`src/rtl/dbu_pkg.sv`:
```
// ---------------------------------------------------------------------------
// dbu_pkg
// Shared types and constants for the board-side CPU debug unit.
//   dbuState_t     : run-control FSM state (HALT, STEP, RUN)
//   SEL_DEFAULT    : display-select value that shows status / memory / RF data
//   ADDR_W_DEFAULT : default width of the debug address register
// ---------------------------------------------------------------------------
package dbu_pkg;

    typedef enum logic [1:0] {
        HALT = 2'd0,
        STEP = 2'd1,
        RUN  = 2'd2
    } dbuState_t;

    localparam logic [2:0] SEL_DEFAULT    = 3'd0;
    localparam int         ADDR_W_DEFAULT = 16;

endpackage

```
`src/rtl/dbu_debounce.sv`:
```
// ---------------------------------------------------------------------------
// dbu_debounce
// Two-flop synchroniser, optional debounce filter and rising-edge pulse
// generator for one push button.
//
// Configuration macro: DBU_DEBOUNCE_EN
//   defined   : the debounced level follows the synchronised level only after
//               the two have differed for DEBOUNCE_CYCLES consecutive cycles;
//               any bounce restarts the count. Press-to-pulse latency is
//               2 + DEBOUNCE_CYCLES + 1 cycles.
//   undefined : no filter, the debounced level is the synchronised level and
//               press-to-pulse latency is 3 cycles.
//
// Ports:
//   clk     in   board clock
//   rst     in   asynchronous active-high reset
//   i_btn   in   raw (asynchronous, bouncy) button level
//   o_rise  out  one-cycle pulse, the cycle after the debounced level rises
// ---------------------------------------------------------------------------
module dbu_debounce #(
    parameter int unsigned DEBOUNCE_CYCLES = 1000000
) (
    input  logic clk,
    input  logic rst,
    input  logic i_btn,
    output logic o_rise
);

    logic r_sync1;
    logic r_sync2;
    logic r_prev;
    logic r_rise;
    logic w_level;

    // Bring the asynchronous button into the clock domain.
    always_ff @(posedge clk or posedge rst) begin
        if (rst) begin
            r_sync1 <= 1'b0;
            r_sync2 <= 1'b0;
        end else begin
            r_sync1 <= i_btn;
            r_sync2 <= r_sync1;
        end
    end

`ifdef DBU_DEBOUNCE_EN
    // Counter only needs to reach DEBOUNCE_CYCLES-1; the level flips on the
    // cycle the count would otherwise reach DEBOUNCE_CYCLES.
    localparam int unsigned CNT_W = (DEBOUNCE_CYCLES > 1) ? $clog2(DEBOUNCE_CYCLES) : 1;
    localparam logic [CNT_W-1:0] CNT_LAST = CNT_W'(DEBOUNCE_CYCLES - 1);

    logic [CNT_W-1:0] r_count;
    logic             r_level;

    // Accept a new level only after it has been stable long enough; a return
    // to the current level at any point clears the count.
    always_ff @(posedge clk or posedge rst) begin
        if (rst) begin
            r_count <= '0;
            r_level <= 1'b0;
        end else if (r_sync2 == r_level) begin
            r_count <= '0;
        end else if (r_count == CNT_LAST) begin
            r_count <= '0;
            r_level <= r_sync2;
        end else begin
            r_count <= r_count + 1'b1;
        end
    end

    assign w_level = r_level;
`else
    assign w_level = r_sync2;
`endif

    // Registered 0->1 detector on the debounced level.
    always_ff @(posedge clk or posedge rst) begin
        if (rst) begin
            r_prev <= 1'b0;
            r_rise <= 1'b0;
        end else begin
            r_prev <= w_level;
            r_rise <= w_level & ~r_prev;
        end
    end

    assign o_rise = r_rise;

endmodule

```
`src/rtl/cpu_debug_unit.sv`:
```
// ---------------------------------------------------------------------------
// cpu_debug_unit
// Board-side debug unit in front of the pipelined CPU. Gates CPU progress
// (continuous run or single step), drives the CPU debug address / select,
// and muxes CPU debug data onto the LED bank and the 7-segment bus.
//
// Configuration macro: DBU_DEBOUNCE_EN (see dbu_debounce); when undefined the
// button debounce is bypassed and DEBOUNCE_CYCLES has no effect.
//
// Ports:
//   clk         in   board clock
//   rst         in   asynchronous active-high reset
//   succ        in   switch, 1 = continuous run
//   step        in   button, single-step request
//   sel[2:0]    in   display select switches, forwarded as i_sel
//   m_rf        in   switch, 1 = data memory view, 0 = register file view
//   inc         in   button, debug address + 1
//   dec         in   button, debug address - 1
//   status      in   CPU control status
//   m_data      in   CPU data memory debug read
//   rf_data     in   CPU register file debug read
//   o_sel_data  in   CPU selected internal register
//   run_en      out  CPU clock enable
//   i_sel       out  select to CPU
//   m_rf_addr   out  debug address to CPU
//   led         out  LED bank
//   disp_data   out  7-segment display value
// ---------------------------------------------------------------------------
module cpu_debug_unit
    import dbu_pkg::*;
#(
    parameter int unsigned DEBOUNCE_CYCLES = 1000000,
    parameter int          ADDR_W          = ADDR_W_DEFAULT
) (
    input  logic              clk,
    input  logic              rst,
    input  logic              succ,
    input  logic              step,
    input  logic [2:0]        sel,
    input  logic              m_rf,
    input  logic              inc,
    input  logic              dec,
    input  logic [15:0]       status,
    input  logic [31:0]       m_data,
    input  logic [31:0]       rf_data,
    input  logic [31:0]       o_sel_data,
    output logic              run_en,
    output logic [2:0]        i_sel,
    output logic [ADDR_W-1:0] m_rf_addr,
    output logic [15:0]       led,
    output logic [31:0]       disp_data
);

    logic              w_stepRise;
    logic              w_incRise;
    logic              w_decRise;
    logic              r_succSync1;
    logic              r_succS;
    dbuState_t         r_state;
    logic              r_runEn;
    logic [ADDR_W-1:0] r_addr;
    logic [15:0]       r_led;
    logic [31:0]       r_disp;

    dbu_debounce #(.DEBOUNCE_CYCLES(DEBOUNCE_CYCLES)) uStepBtn (
        .clk    (clk),
        .rst    (rst),
        .i_btn  (step),
        .o_rise (w_stepRise)
    );

    dbu_debounce #(.DEBOUNCE_CYCLES(DEBOUNCE_CYCLES)) uIncBtn (
        .clk    (clk),
        .rst    (rst),
        .i_btn  (inc),
        .o_rise (w_incRise)
    );

    dbu_debounce #(.DEBOUNCE_CYCLES(DEBOUNCE_CYCLES)) uDecBtn (
        .clk    (clk),
        .rst    (rst),
        .i_btn  (dec),
        .o_rise (w_decRise)
    );

    // The run switch is a stable toggle, so synchronising it is enough.
    always_ff @(posedge clk or posedge rst) begin
        if (rst) begin
            r_succSync1 <= 1'b0;
            r_succS     <= 1'b0;
        end else begin
            r_succSync1 <= succ;
            r_succS     <= r_succSync1;
        end
    end

    // Run-control FSM. run_en is registered alongside the state so it always
    // equals the decode of the state it is loaded with; a step pulse seen in
    // STEP or RUN is simply ignored, and the run switch wins over a step.
    always_ff @(posedge clk or posedge rst) begin
        if (rst) begin
            r_state <= HALT;
            r_runEn <= 1'b0;
        end else begin
            case (r_state)
                HALT: begin
                    if (r_succS) begin
                        r_state <= RUN;
                        r_runEn <= 1'b1;
                    end else if (w_stepRise) begin
                        r_state <= STEP;
                        r_runEn <= 1'b1;
                    end else begin
                        r_runEn <= 1'b0;
                    end
                end
                STEP: begin
                    r_state <= HALT;
                    r_runEn <= 1'b0;
                end
                RUN: begin
                    if (!r_succS) begin
                        r_state <= HALT;
                        r_runEn <= 1'b0;
                    end else begin
                        r_runEn <= 1'b1;
                    end
                end
                default: begin
                    r_state <= HALT;
                    r_runEn <= 1'b0;
                end
            endcase
        end
    end

    // Debug address walks with the buttons independently of the run state;
    // natural modular arithmetic gives the wrap in both directions, and
    // opposing presses in the same cycle cancel.
    always_ff @(posedge clk or posedge rst) begin
        if (rst) begin
            r_addr <= '0;
        end else if (w_incRise && !w_decRise) begin
            r_addr <= r_addr + 1'b1;
        end else if (w_decRise && !w_incRise) begin
            r_addr <= r_addr - 1'b1;
        end
    end

    // Display mux, registered once so the board outputs come straight from
    // flops.
    always_ff @(posedge clk or posedge rst) begin
        if (rst) begin
            r_led  <= '0;
            r_disp <= '0;
        end else if (sel == SEL_DEFAULT) begin
            r_led  <= status;
            r_disp <= m_rf ? m_data : rf_data;
        end else begin
            r_led  <= 16'(r_addr);
            r_disp <= o_sel_data;
        end
    end

    assign run_en    = r_runEn;
    assign i_sel     = sel;
    assign m_rf_addr = r_addr;
    assign led       = r_led;
    assign disp_data = r_disp;

endmodule

```
`config.mk`:
```
export PLATFORM = ihp-sg13g2
export DESIGN_NAME = cpu_debug_unit
export DESIGN_NICKNAME = d
export VERILOG_FILES = /design/src/rtl/dbu_pkg.sv /design/src/rtl/dbu_debounce.sv /design/src/rtl/cpu_debug_unit.sv
export SDC_FILE = /design/constraint.sdc
export NUM_CORES = 1
export LEC_CHECK = 0
export BUFFER_PORTS_ARGS = -buffer_cell sg13g2_buf_2
export CORE_ASPECT_RATIO = 0.9
export CORE_MARGIN = 20
export CORE_UTILIZATION = 38
export DETAILED_ROUTE_END_ITERATION = 6
export PLACE_DENSITY_LB_ADDON = 0.1
export SKIP_CTS_REPAIR_TIMING = 1
export SLEW_MARGIN = 0
export SYNTH_ARGS = -nofsm -noshare
export SYNTH_HDL_FRONTEND = slang
export SYNTH_HIERARCHICAL = 1
export SYNTH_SLANG_ARGS = --single-unit
```
`constraint.sdc`:
```
create_clock -name clk -period 2.1 [get_ports clk]
set_clock_uncertainty 0.05 [all_clocks]
set_input_delay 0.105 -clock clk [delete_from_list [all_inputs] [get_ports clk]]
set_output_delay 0.105 -clock clk [all_outputs]
set_load 0.01 [all_outputs]
```
==> results of run 1 <==
-- synth_stat cells, drive strengths merged --
| library cell | instances |
|---|---|
| mux2 | 17 |
| nor3 | 5 |
| nand2 | 4 |
| inv | 7 |
| and2 | 3 |
| a21oi | 70 |
| nor2b | 40 |
| dfrbpq | 81 |
| or3 | 1 |
| xnor2 | 12 |
| o21ai | 3 |
| nor2 | 41 |
| a22oi | 4 |
| nand3 | 6 |
| and3 | 2 |
| nand2b | 4 |
| nor4 | 6 |
| and4 | 1 |
| or2 | 1 |
| nand4 | 2 |
| buf | 21 |
| xor2 | 4 |
-- cell families (layout without fill, tap and decap cells) --
logic type,count (synthesis),in the layout
xor gates and xnor gates,16,16
DFF,81,81
buffers and inverters,28,348
and+or+nand+nor,116,116
muxes,17,17
AOI/OAI and AO/OA,77,77
-- area by class of cell --
| type | count | area, um2 | area share [%] |
|---|---|---|---|
| sequential | 81 | 3968 | 39.22 |
| timing repair buffer | 309 | 3353 | 33.14 |
| multi-input combinational | 226 | 2284 | 22.58 |
| clock buffer | 17 | 391.9 | 3.874 |
| clock inverter | 15 | 81.65 | 0.8070 |
| inverter | 7 | 38.10 | 0.3766 |
-- power by group through the flow --
stage	clock network, mW	registers [mW]	logic [mW]
6_report	1.02	2.61	0.887
5_1_grt	1.11	2.64	0.972
4_1_cts	1.05	2.61	0.786
3_5_place_dp	0	2.63	0.784
3_3_place_gp	0	2.62	0.776
2_1_floorplan	0	2.69	0.325
-- layer usage --
layer,up-vias,GRT usage [%]
Metal3,73,11.86
Metal1,1827,-
Metal2,1451,18.89
Metal5,-,0
Metal4,0,0
-- path summary, 6_finish.rpt --
path | slack (ps) | startpoint | cells past startpoint | to
setup / recovery | 780 | sel[2] | 8 | disp_data[26]
hold / removal | 20 | rst | 2 | uIncBtn/o_rise
setup reg to reg | 780 | m_rf_addr[3] | 5 | m_rf_addr[14]
hold reg to reg | 140 | uIncBtn/r_sync1 | 0 | uIncBtn/r_sync2
max in group asynchronous | 1350 | rst | 5 | disp_data[29]
min in group clk | 140 | sel[1] | 5 | led[7]
-- state kept, by name (all words and copies together), names as in the netlist --
name,count
uIncBtn/o_rise,1
r_succSync1,1
uStepBtn/r_sync1,1
uIncBtn/r_prev,1
uIncBtn/r_sync2,1
led,16
disp_data,32
uIncBtn/r_sync1,1
m_rf_addr,16
uDecBtn/o_rise,1
r_state,2
uDecBtn/r_prev,1
r_succS,1
uStepBtn/r_prev,1
uDecBtn/r_sync1,1
uStepBtn/r_sync2,1
uDecBtn/r_sync2,1
uStepBtn/o_rise,1
run_en,1
-- worst max-delay path: stages --
cell,delay [ps]
buf_2,60
nor3_1,250
buf_2,200
buf_1,180
buf_1,180
nor2_1,60
a21oi_1,70
dlygate4sd3_1,380
==> out/metrics.yaml, run 1 <==
drt:
  drc_errors: 0
  wirelength_mm: 16.93
  wl_metal4_um: 423
  wl_per_cell_um: 25.84
  drt_iter0_markers: 156
  metal3_length_mm: 7.216
  firstDrtPassIters: 4
  wl_metal2_mm: 9.286
  top_layer: "Metal4"
  postRouteAntennaNets: 0
  via_per_inst: 5.116
  via_count: 3351
power_and_ir_drop:
  p_int_mw: 3.565
  swShare_pct: 20.95
  power.leakage_nw: 490.5
  combPwrFrac_pct: 19.7
  finalPower_mw: 4.510
  ir_drop_uv: 6023
  p_seq_share_pct: 57.8
  p_per_area_nw_per_um2: 445.8
  p_clk_share_pct: 22.5
  power_switching_mw: 0.9448
synth:
  synth_cell_type_count: 29
  synth.avg_cell_area_um2: 19.30
  synth_warnings: 6
  synthCells: 335
  synth_compound_area_share_pct: 11.00
  synth-simple-area-share_pct: 15.94
  syn_area_um2: 6467
  synthTopCellsByArea: "dfrbpq_1 61%, a21oi_1 9.7%, nor2b_1 5.2%"
  synth_comb_area_leader: "simple AND/OR/NAND/NOR gates"
  ys_ff_latch: 81
  synth_xor_area_share_pct: 3.592
  synth_top_cell_by_area: "dfrbpq_1"
  synth-seq-area-share_pct: 61.37
  mappedNetlistNets: 457
  synth_top_area_share_pct: 61.37
  synth.area.mux_share_pct: 4.798
placement:
  gp_congestion: 0.5752
  port_buffers: 189
  pre_cts_slack_ps: 787.1
  dp.cells: 539
  hpwl_mm: 13.07
  placed_cell_area_um2: 8272
critical_path:
  critical_path_arrival_ps: 1490
  crit_path_start_kind: "input port"
  crit_path_end_kind: "flop"
  crit_fanout: 8
  worstPathRequired_ps: 2260
  worstSetupPathType: "in2reg"
cells_and_area:
  nNetsFinal: 764
  area_growth_pct: 56.45
  layout_common_cells: "192 x buf_2, 84 x dlygate4sd3_1, 81 x dfrbpq_1"
  post-route-util_pct: 60.93
  final_cell_area_um2: 10120
  stdcell_count: 655
  final_common_cell: "buf_2"
  diodes: 0
  fillers: 856
  drive_gt1_share_pct: 32.98
timing:
  maxSlewViolCount: 0
  fin_ws_ps: 776.0
  setup_viol: 0
  drv_fanout: 1
  relSlewSlack_pct: 88.41
  worst_slew_pin_slew_ps: 290.5
  fmax_mhz: 755.3
  fin_tns_setup_ps: 0
  whs_ps: 17.14
  min_period_over_period_pct: 63.05
  hold_violations: 0
  timing.final.crit_period_ps: 1324
  rsz0062_at_grt: "false"
outcome:
  outcome: "finished with violations"
  violations: "max-fanout violations"
clock_network:
  root_buffer: "buf_4"
  cts_sinks: 81
  cts_tree: "done"
  cts_buffers: 17
  clkTransAtPathRegs_ps: 40
  clk_latency_ps: 330
  cts.path.max_buffers: 2
  htreeDepth: 4
grt:
  grt_pass1_wl_mm: 23.43
  grt.total_usage_pct: 7.479
  grt_pass1_vias: 3244
  overflow: 0
  grt_antenna_before_repair: 0
  grt_start_max_net_pins: 17
floorplanning:
  nWellTaps: 0
  initial_core_util_pct: 38.94
  die_area_um2: 29070
  die_w_um: 177.5
  fp.dieH_um: 163.8
  core_area_um2: 16610
  io_pins: 190
  core.rowCount: 32
flow_run:
  max_cap_violations: 0
hold_path:
  hold_path.class: "in2async"
Note: power is estimated with default switching activity, not from simulation.
==> run 2, diff against run 1 <==
==> constraint.sdc (replaced) <==
create_clock -name clk -period 1.4 [get_ports clk]
set_clock_uncertainty 0.05 [all_clocks]
set_input_delay 0.07 -clock clk [delete_from_list [all_inputs] [get_ports clk]]
set_output_delay 0.07 -clock clk [all_outputs]
set_load 0.01 [all_outputs]
==> run 2 against run 1 <==
The run still ends with max-fanout violations unresolved; highest routed layer unchanged; die area is the same; first-iteration DRC count shrank 4.5%; largest cell class unchanged; clock power grew 49%; sequential share of layout area shrank 0.59 points; combinational power grew 50%.
==> out/metrics.yaml, run 2 (synthesis gave the netlist of run 1 again) <==
timing:
  min_period_over_period_pct: 88.15
  fmax_mhz: 810.3
  rsz0062_at_grt: "false"
  fin_ws_ps: 165.9  # -610.1 ps
  relSlewSlack_pct: 88.67  # +0.26 points
  worst_slew_pin_slew_ps: 284.1  # -6.428 ps
  hold_violations: 0  # unchanged
  fin_tns_setup_ps: 0  # unchanged
  setup_viol: 0  # unchanged
  timing.final.crit_period_ps: 1234
  maxSlewViolCount: 0  # unchanged
  whs_ps: 142.7  # +125.6 ps
  drv_fanout: 1  # unchanged
hold_path:
  hold_path.class: "reg2reg"
drt:
  wl_metal2_mm: 9.461  # +1.9%
  firstDrtPassIters: 4  # unchanged
  wl_metal4_um: 246  # -42%
  via_count: 3393  # +1.3%
  drt_iter0_markers: 149  # -4.5%
  drc_errors: 0  # unchanged
  wl_per_cell_um: 25.19  # -2.5%
  via_per_inst: 5.072  # -0.87%
  metal3_length_mm: 7.145  # -0.98%
  postRouteAntennaNets: 0  # unchanged
  wirelength_mm: 16.85  # -0.44%
critical_path:
  r2r_cells: 5  # unchanged
  crit_fanout: 7  # -1
  rrSetupSlack_ps: 170  # -610 ps
  slowest_stage: "nor4_1"
  worstSetupPathType: "reg2reg"
  critical_path_arrival_ps: 1390  # -100 ps
  rr_startpoint: "m_rf_addr[3]"
  critPathLaunch: "m_rf_addr[3]"
  max_stage_delay_ps: 270  # -110 ps
  crit_path_end_kind: "flop"
  worstPathRequired_ps: 1560  # -700 ps
  crit_path_start_kind: "flop"
  r2r_end: "m_rf_addr[10]"
  crit_chain: "nand4_1, nor4_1, nand3_1, o21ai_1, xor2_1"
  cp-endpoint: "m_rf_addr[10]"
floorplanning:
  die_area_um2: 29070  # unchanged
  nWellTaps: 0  # unchanged
  fp.dieH_um: 163.8  # unchanged
  initial_core_util_pct: 38.94  # unchanged
  io_pins: 190  # unchanged
  core_area_um2: 16610  # unchanged
  core.rowCount: 32  # unchanged
  die_w_um: 177.5  # unchanged
cells_and_area:
  seqCellArea_um2: 3968  # unchanged
  diodes: 0  # unchanged
  layout_common_cells: "192 x buf_2, 86 x dlygate4sd3_1, 81 x dfrbpq_1"
  nNetsFinal: 778  # +1.8%
  multiInputGateArea_um2: 2284  # unchanged
  fillers: 857  # +0.12%
  final_common_cell: "buf_2"
  drive_gt1_share_pct: 32.74  # -0.24 points
  stdcell_count: 669  # +2.1%
  area_growth_pct: 58.84
  largest_reg_flops: 32  # unchanged
power_and_ir_drop:
  power_switching_mw: 1.409  # +49%
  power.leakage_nw: 480.9  # -2.0%
  p_per_area_nw_per_um2: 658.9  # +48%
  p_seq_share_pct: 57.9  # about the same
  swShare_pct: 20.81  # -0.14 points
  combPwrFrac_pct: 19.7  # about the same
  p_clk_share_pct: 22.4  # about the same
  p_int_mw: 5.359  # +50%
  ir_drop_uv: 4850  # -19%
grt:
  grt_start_max_net_pins: 17  # unchanged
  grt_pass1_wl_mm: 23.00  # -1.8%
  grt.total_usage_pct: 7.335  # -0.14 points
  grt_pass1_vias: 3196  # -1.5%
  overflow: 0  # unchanged
  grt_antenna_before_repair: 0  # unchanged
outcome:
  violations: "max-fanout violations"
  outcome: "finished with violations"
clock_network:
  cts_buffers: 17  # unchanged
  clk_latency_ps: 330  # about the same
  cts_tree: "done"
  cts_sinks: 81  # unchanged
  cts.path.max_buffers: 2  # unchanged
  root_buffer: "buf_4"
  clkTransAtPathRegs_ps: 30  # about the same
  htreeDepth: 4  # unchanged
placement:
  port_buffers: 189  # unchanged
  dp.cells: 551  # +2.2%
  pre_cts_slack_ps: 187.1  # -600.0 ps
  gp_congestion: 0.5695  # -0.99%
  hpwl_mm: 12.93  # -1.1%
flow_run:
  max_cap_violations: 0  # unchanged
## run 2: changes by cell type in the layout (fill, tap and decap cells not counted), sizes merged
| cell | previous run | this run |
|---|---|---|
| dlygate4sd3 | 84 | 86 |
| buf | 242 | 254 |
## run 2: layer usage
layer | part of all wire (%) | GRT usage [%]
Metal5 | 0 | 0
Metal4 | 1.5 | 0
Metal3 | 42 | 11.46
Metal2 | 56 | 18.77
## run 2: power by group through the flow
stage | Combinational (mW) | Clock (mW) | Sequential (mW)
6_report | 1.33 | 1.52 | 3.92
5_1_grt | 1.46 | 1.66 | 3.96
4_1_cts | 1.17 | 1.57 | 3.92
3_5_place_dp | 1.17 | 0 | 3.95
3_3_place_gp | 1.17 | 0 | 3.93
2_1_floorplan | 0.488 | 0 | 4.02
## run 2: worst min-delay path by stage
stage | cells after the start | endpoint | slack, ps | from
CTS | 1 | r_succSync1 | -240 | succ
global route | 2 | uDecBtn/r_sync1 | 110 | dec
detailed placement | 1 | r_succSync1 | 110 | succ
global placement | 1 | uStepBtn/r_sync1 | 110 | step
floorplan | 0 | r_succSync1 | 50 | succ
finish | 0 | uIncBtn/r_sync2 | 140 | uIncBtn/r_sync1
## run 2: stage by stage
stage	instance area [um2]	util, %	power [mW]
6_report	10270	61.86	6.768
3_3_place_gp	8393	50.55	5.108
4_1_cts	8867	53.40	6.662
5_1_grt	10270	61.86	7.077
2_1_floorplan	6468	-	4.510
3_5_place_dp	8393	50.55	5.121
## run 2: area by class of cell
class	count	share of cell area (%)
multi-input combinational	226	22.24
sequential	81	38.63
inverter	7	0.3886
timing repair buffer	323	34.13
clock buffer	17	3.816
clock inverter	15	0.7949
## run 2: critical path, delay by kind of cell (launching register included)
kind / cells / cell delay [ps]
and+or+nand+nor: 3 / 630
AOI/OAI and AO/OA: 1 / 70
DFF: 1 / 250
xor gates and xnor gates: 1 / 110
==> run 3, diff against run 2 <==
--- a/config.mk
+++ b/config.mk
@@ -9,6 +9,7 @@
 export CORE_ASPECT_RATIO = 0.9
 export CORE_MARGIN = 20
 export CORE_UTILIZATION = 38
+export CTS_CLUSTER_SIZE = 4
 export DETAILED_ROUTE_END_ITERATION = 6
 export PLACE_DENSITY_LB_ADDON = 0.1
 export SKIP_CTS_REPAIR_TIMING = 1
==> constraint.sdc (replaced) <==
create_clock -name clk -period 1.5 [get_ports clk]
set_clock_uncertainty 0.05 [all_clocks]
set_input_delay 0.075 -clock clk [delete_from_list [all_inputs] [get_ports clk]]
set_output_delay 0.075 -clock clk [all_outputs]
set_load 0.01 [all_outputs]
==> run 3 against run 2 <==
The run still ends with max-fanout violations unresolved; power shrank 6.4%; maximum frequency decreased by 2.5%; flip-flop and latch count did not move; via count grew 0.85%.
==> out/metrics.yaml, run 3 (synthesis gave the netlist of run 1 again) <==
clock_network:
  cts_sinks: 81  # unchanged
  root_buffer: "buf_4"
  cts_buffers: 17  # unchanged
  htreeDepth: 4  # unchanged
  clkTransAtPathRegs_ps: 40  # about the same
  clk_latency_ps: 340  # about the same
  cts.path.max_buffers: 2  # unchanged
  cts_tree: "done"
hold_path:
  hold_path_end: "led[7]"
  hold-path-cell-count: 4  # +4
  min_from: "sel[1]"
  hold_path.class: "in2reg"
grt:
  grt_start_max_net_pins: 17  # unchanged
  grt_pass1_wl_mm: 23.80  # +3.5%
  overflow: 0  # unchanged
  grt_antenna_before_repair: 0  # unchanged
  grt.total_usage_pct: 7.555  # +0.22 points
  grt_pass1_vias: 3312  # +3.6%
outcome:
  violations: "max-fanout violations"
  outcome: "finished with violations"
power_and_ir_drop:
  p_clk_share_pct: 22.5  # about the same
  power.leakage_nw: 487.1  # +1.3%
  p_int_mw: 4.997  # -6.7%
  p_seq_share_pct: 57.9  # about the same
  p_per_area_nw_per_um2: 619.8  # -5.9%
  swShare_pct: 21.08  # +0.26 points
  combPwrFrac_pct: 19.6  # about the same
  ir_drop_uv: 7510  # +55%
  power_switching_mw: 1.335  # -5.2%
  finalPower_mw: 6.332  # -6.4%
timing:
  maxSlewViolCount: 0  # unchanged
  worst_slew_pin_slew_ps: 283.3  # -0.7625 ps
  hold_violations: 0  # unchanged
  whs_ps: 17.16  # -125.5 ps
  drv_fanout: 1  # unchanged
  fin_tns_setup_ps: 0  # unchanged
  fmax_mhz: 790.3  # -2.5%
  timing.final.crit_period_ps: 1265  # +31.27 ps
  setup_viol: 0  # unchanged
  rsz0062_at_grt: "false"
  relSlewSlack_pct: 88.70  # about the same
  min_period_over_period_pct: 84.36  # -3.8 points
cells_and_area:
  stdcell_count: 665  # -0.60%
  layout_common_cells: "192 x buf_2, 85 x dlygate4sd3_1, 81 x dfrbpq_1"
  final_common_cell: "buf_2"
  nNetsFinal: 774  # -0.51%
  largest_reg_flops: 32  # unchanged
  diodes: 0  # unchanged
  fillers: 855  # -0.23%
  drive_gt1_share_pct: 32.78  # +0.047 points
  area_growth_pct: 58.00
drt:
  wl_per_cell_um: 25.59  # +1.6%
  via_count: 3422  # +0.85%
  postRouteAntennaNets: 0  # unchanged
  drt_iter0_markers: 163  # +9.4%
  via_per_inst: 5.146  # +1.5%
  drc_errors: 0  # unchanged
  wirelength_mm: 17.02  # +0.97%
  firstDrtPassIters: 5  # +1
critical_path:
  r2r_end: "m_rf_addr[10]"
  critPathLaunch: "m_rf_addr[3]"
  slowest_stage: "nor4_1"
  critical_path_arrival_ps: 1430  # +40 ps
  path_delay_family: "simple AND/OR/NAND/NOR gates"
  crit_chain: "nand4_1, nor4_1, nand3_1, o21ai_1, xor2_1"
  worstPathRequired_ps: 1660  # +100 ps
  crit_path_start_kind: "flop"
  rrSetupSlack_ps: 230  # +70 ps
  rr_startpoint: "m_rf_addr[3]"
  path_buf_inv: 0  # unchanged
  max_stage_delay_ps: 300  # +30 ps
  cp.depth: 5  # unchanged
  crit_fanout: 7  # unchanged
  worstSetupPathType: "reg2reg"
  crit_path_end_kind: "flop"
  r2r_cells: 5  # unchanged
placement:
  gp_congestion: 0.5693  # about the same
  port_buffers: 189  # unchanged
  hpwl_mm: 13.20  # +2.1%
  dp.cells: 548  # -0.54%
floorplanning:
  die_area_um2: 29070  # unchanged
  nWellTaps: 0  # unchanged
  initial_core_util_pct: 38.94  # unchanged
  io_pins: 190  # unchanged
  fp.dieH_um: 163.8  # unchanged
  die_w_um: 177.5  # unchanged
  core.rowCount: 32  # unchanged
  core_area_um2: 16610  # unchanged
flow_run:
  max_cap_violations: 0  # unchanged
run 3: changes by cell type in the layout (fill, tap and decap cells not counted), sizes merged:
| cell | previous run | this run |
|---|---|---|
| dlygate4sd3 | 86 | 85 |
| buf | 254 | 251 |
run 3: layout make-up:
type | count | area, um2 | share of cell area, %
clock inverter | 15 | 81.65 | 0.7991
inverter | 7 | 39.92 | 0.3907
multi-input combinational | 226 | 2284 | 22.36
clock buffer | 17 | 391.9 | 3.836
sequential | 81 | 3968 | 38.84
timing repair buffer | 319 | 3451 | 33.78
run 3: through the flow:
step / util (%) / worst slack, ps / area (um2)
5_1_grt: 61.53 / 151.0 / 10220
2_1_floorplan: - / 327.8 / 6468
4_1_cts: 53.17 / 241.2 / 8829
6_report: 61.53 / 234.6 / 10220
3_5_place_dp: 50.32 / 249.0 / 8355
3_3_place_gp: 50.32 / 303.5 / 8355
run 3: per-layer routing:
metal / routed length [um] / track usage [%] / part of all wire [%] / vias to the layer above
Metal1: - / - / - / 1845
Metal2: 9587 / 19.63 / 56 / 1531
Metal3: 7107 / 11.58 / 42 / 46
Metal4: 322 / 0 / 1.9 / 0
Metal5: 0 / 0 / 0 / -
run 3: worst reg2reg max path, stage delays in order, from the launching register on:
cell	delay (ps)
dfrbpq_1	250
nand4_1	230
nor4_1	300
nand3_1	140
o21ai_1	60
xor2_1	110
run 3: power by group through the flow:
stage / sequential, mW / clock (mW) / combinational (mW)
after floorplan: 3.75 / 0 / 0.455
after global placement: 3.67 / 0 / 1.09
after detailed placement: 3.69 / 0 / 1.10
after CTS: 3.67 / 1.46 / 1.10
after global routing: 3.71 / 1.55 / 1.36
final: 3.67 / 1.43 / 1.24
run 3: worst max path at each step:
| stage | end |
|---|---|
| 2_1_floorplan | m_rf_addr[14] |
| 3_3_place_gp | m_rf_addr[10] |
| 3_5_place_dp | m_rf_addr[10] |
| 4_1_cts | m_rf_addr[10] |
| 5_1_grt | m_rf_addr[10] |
| 6_report | m_rf_addr[10] |
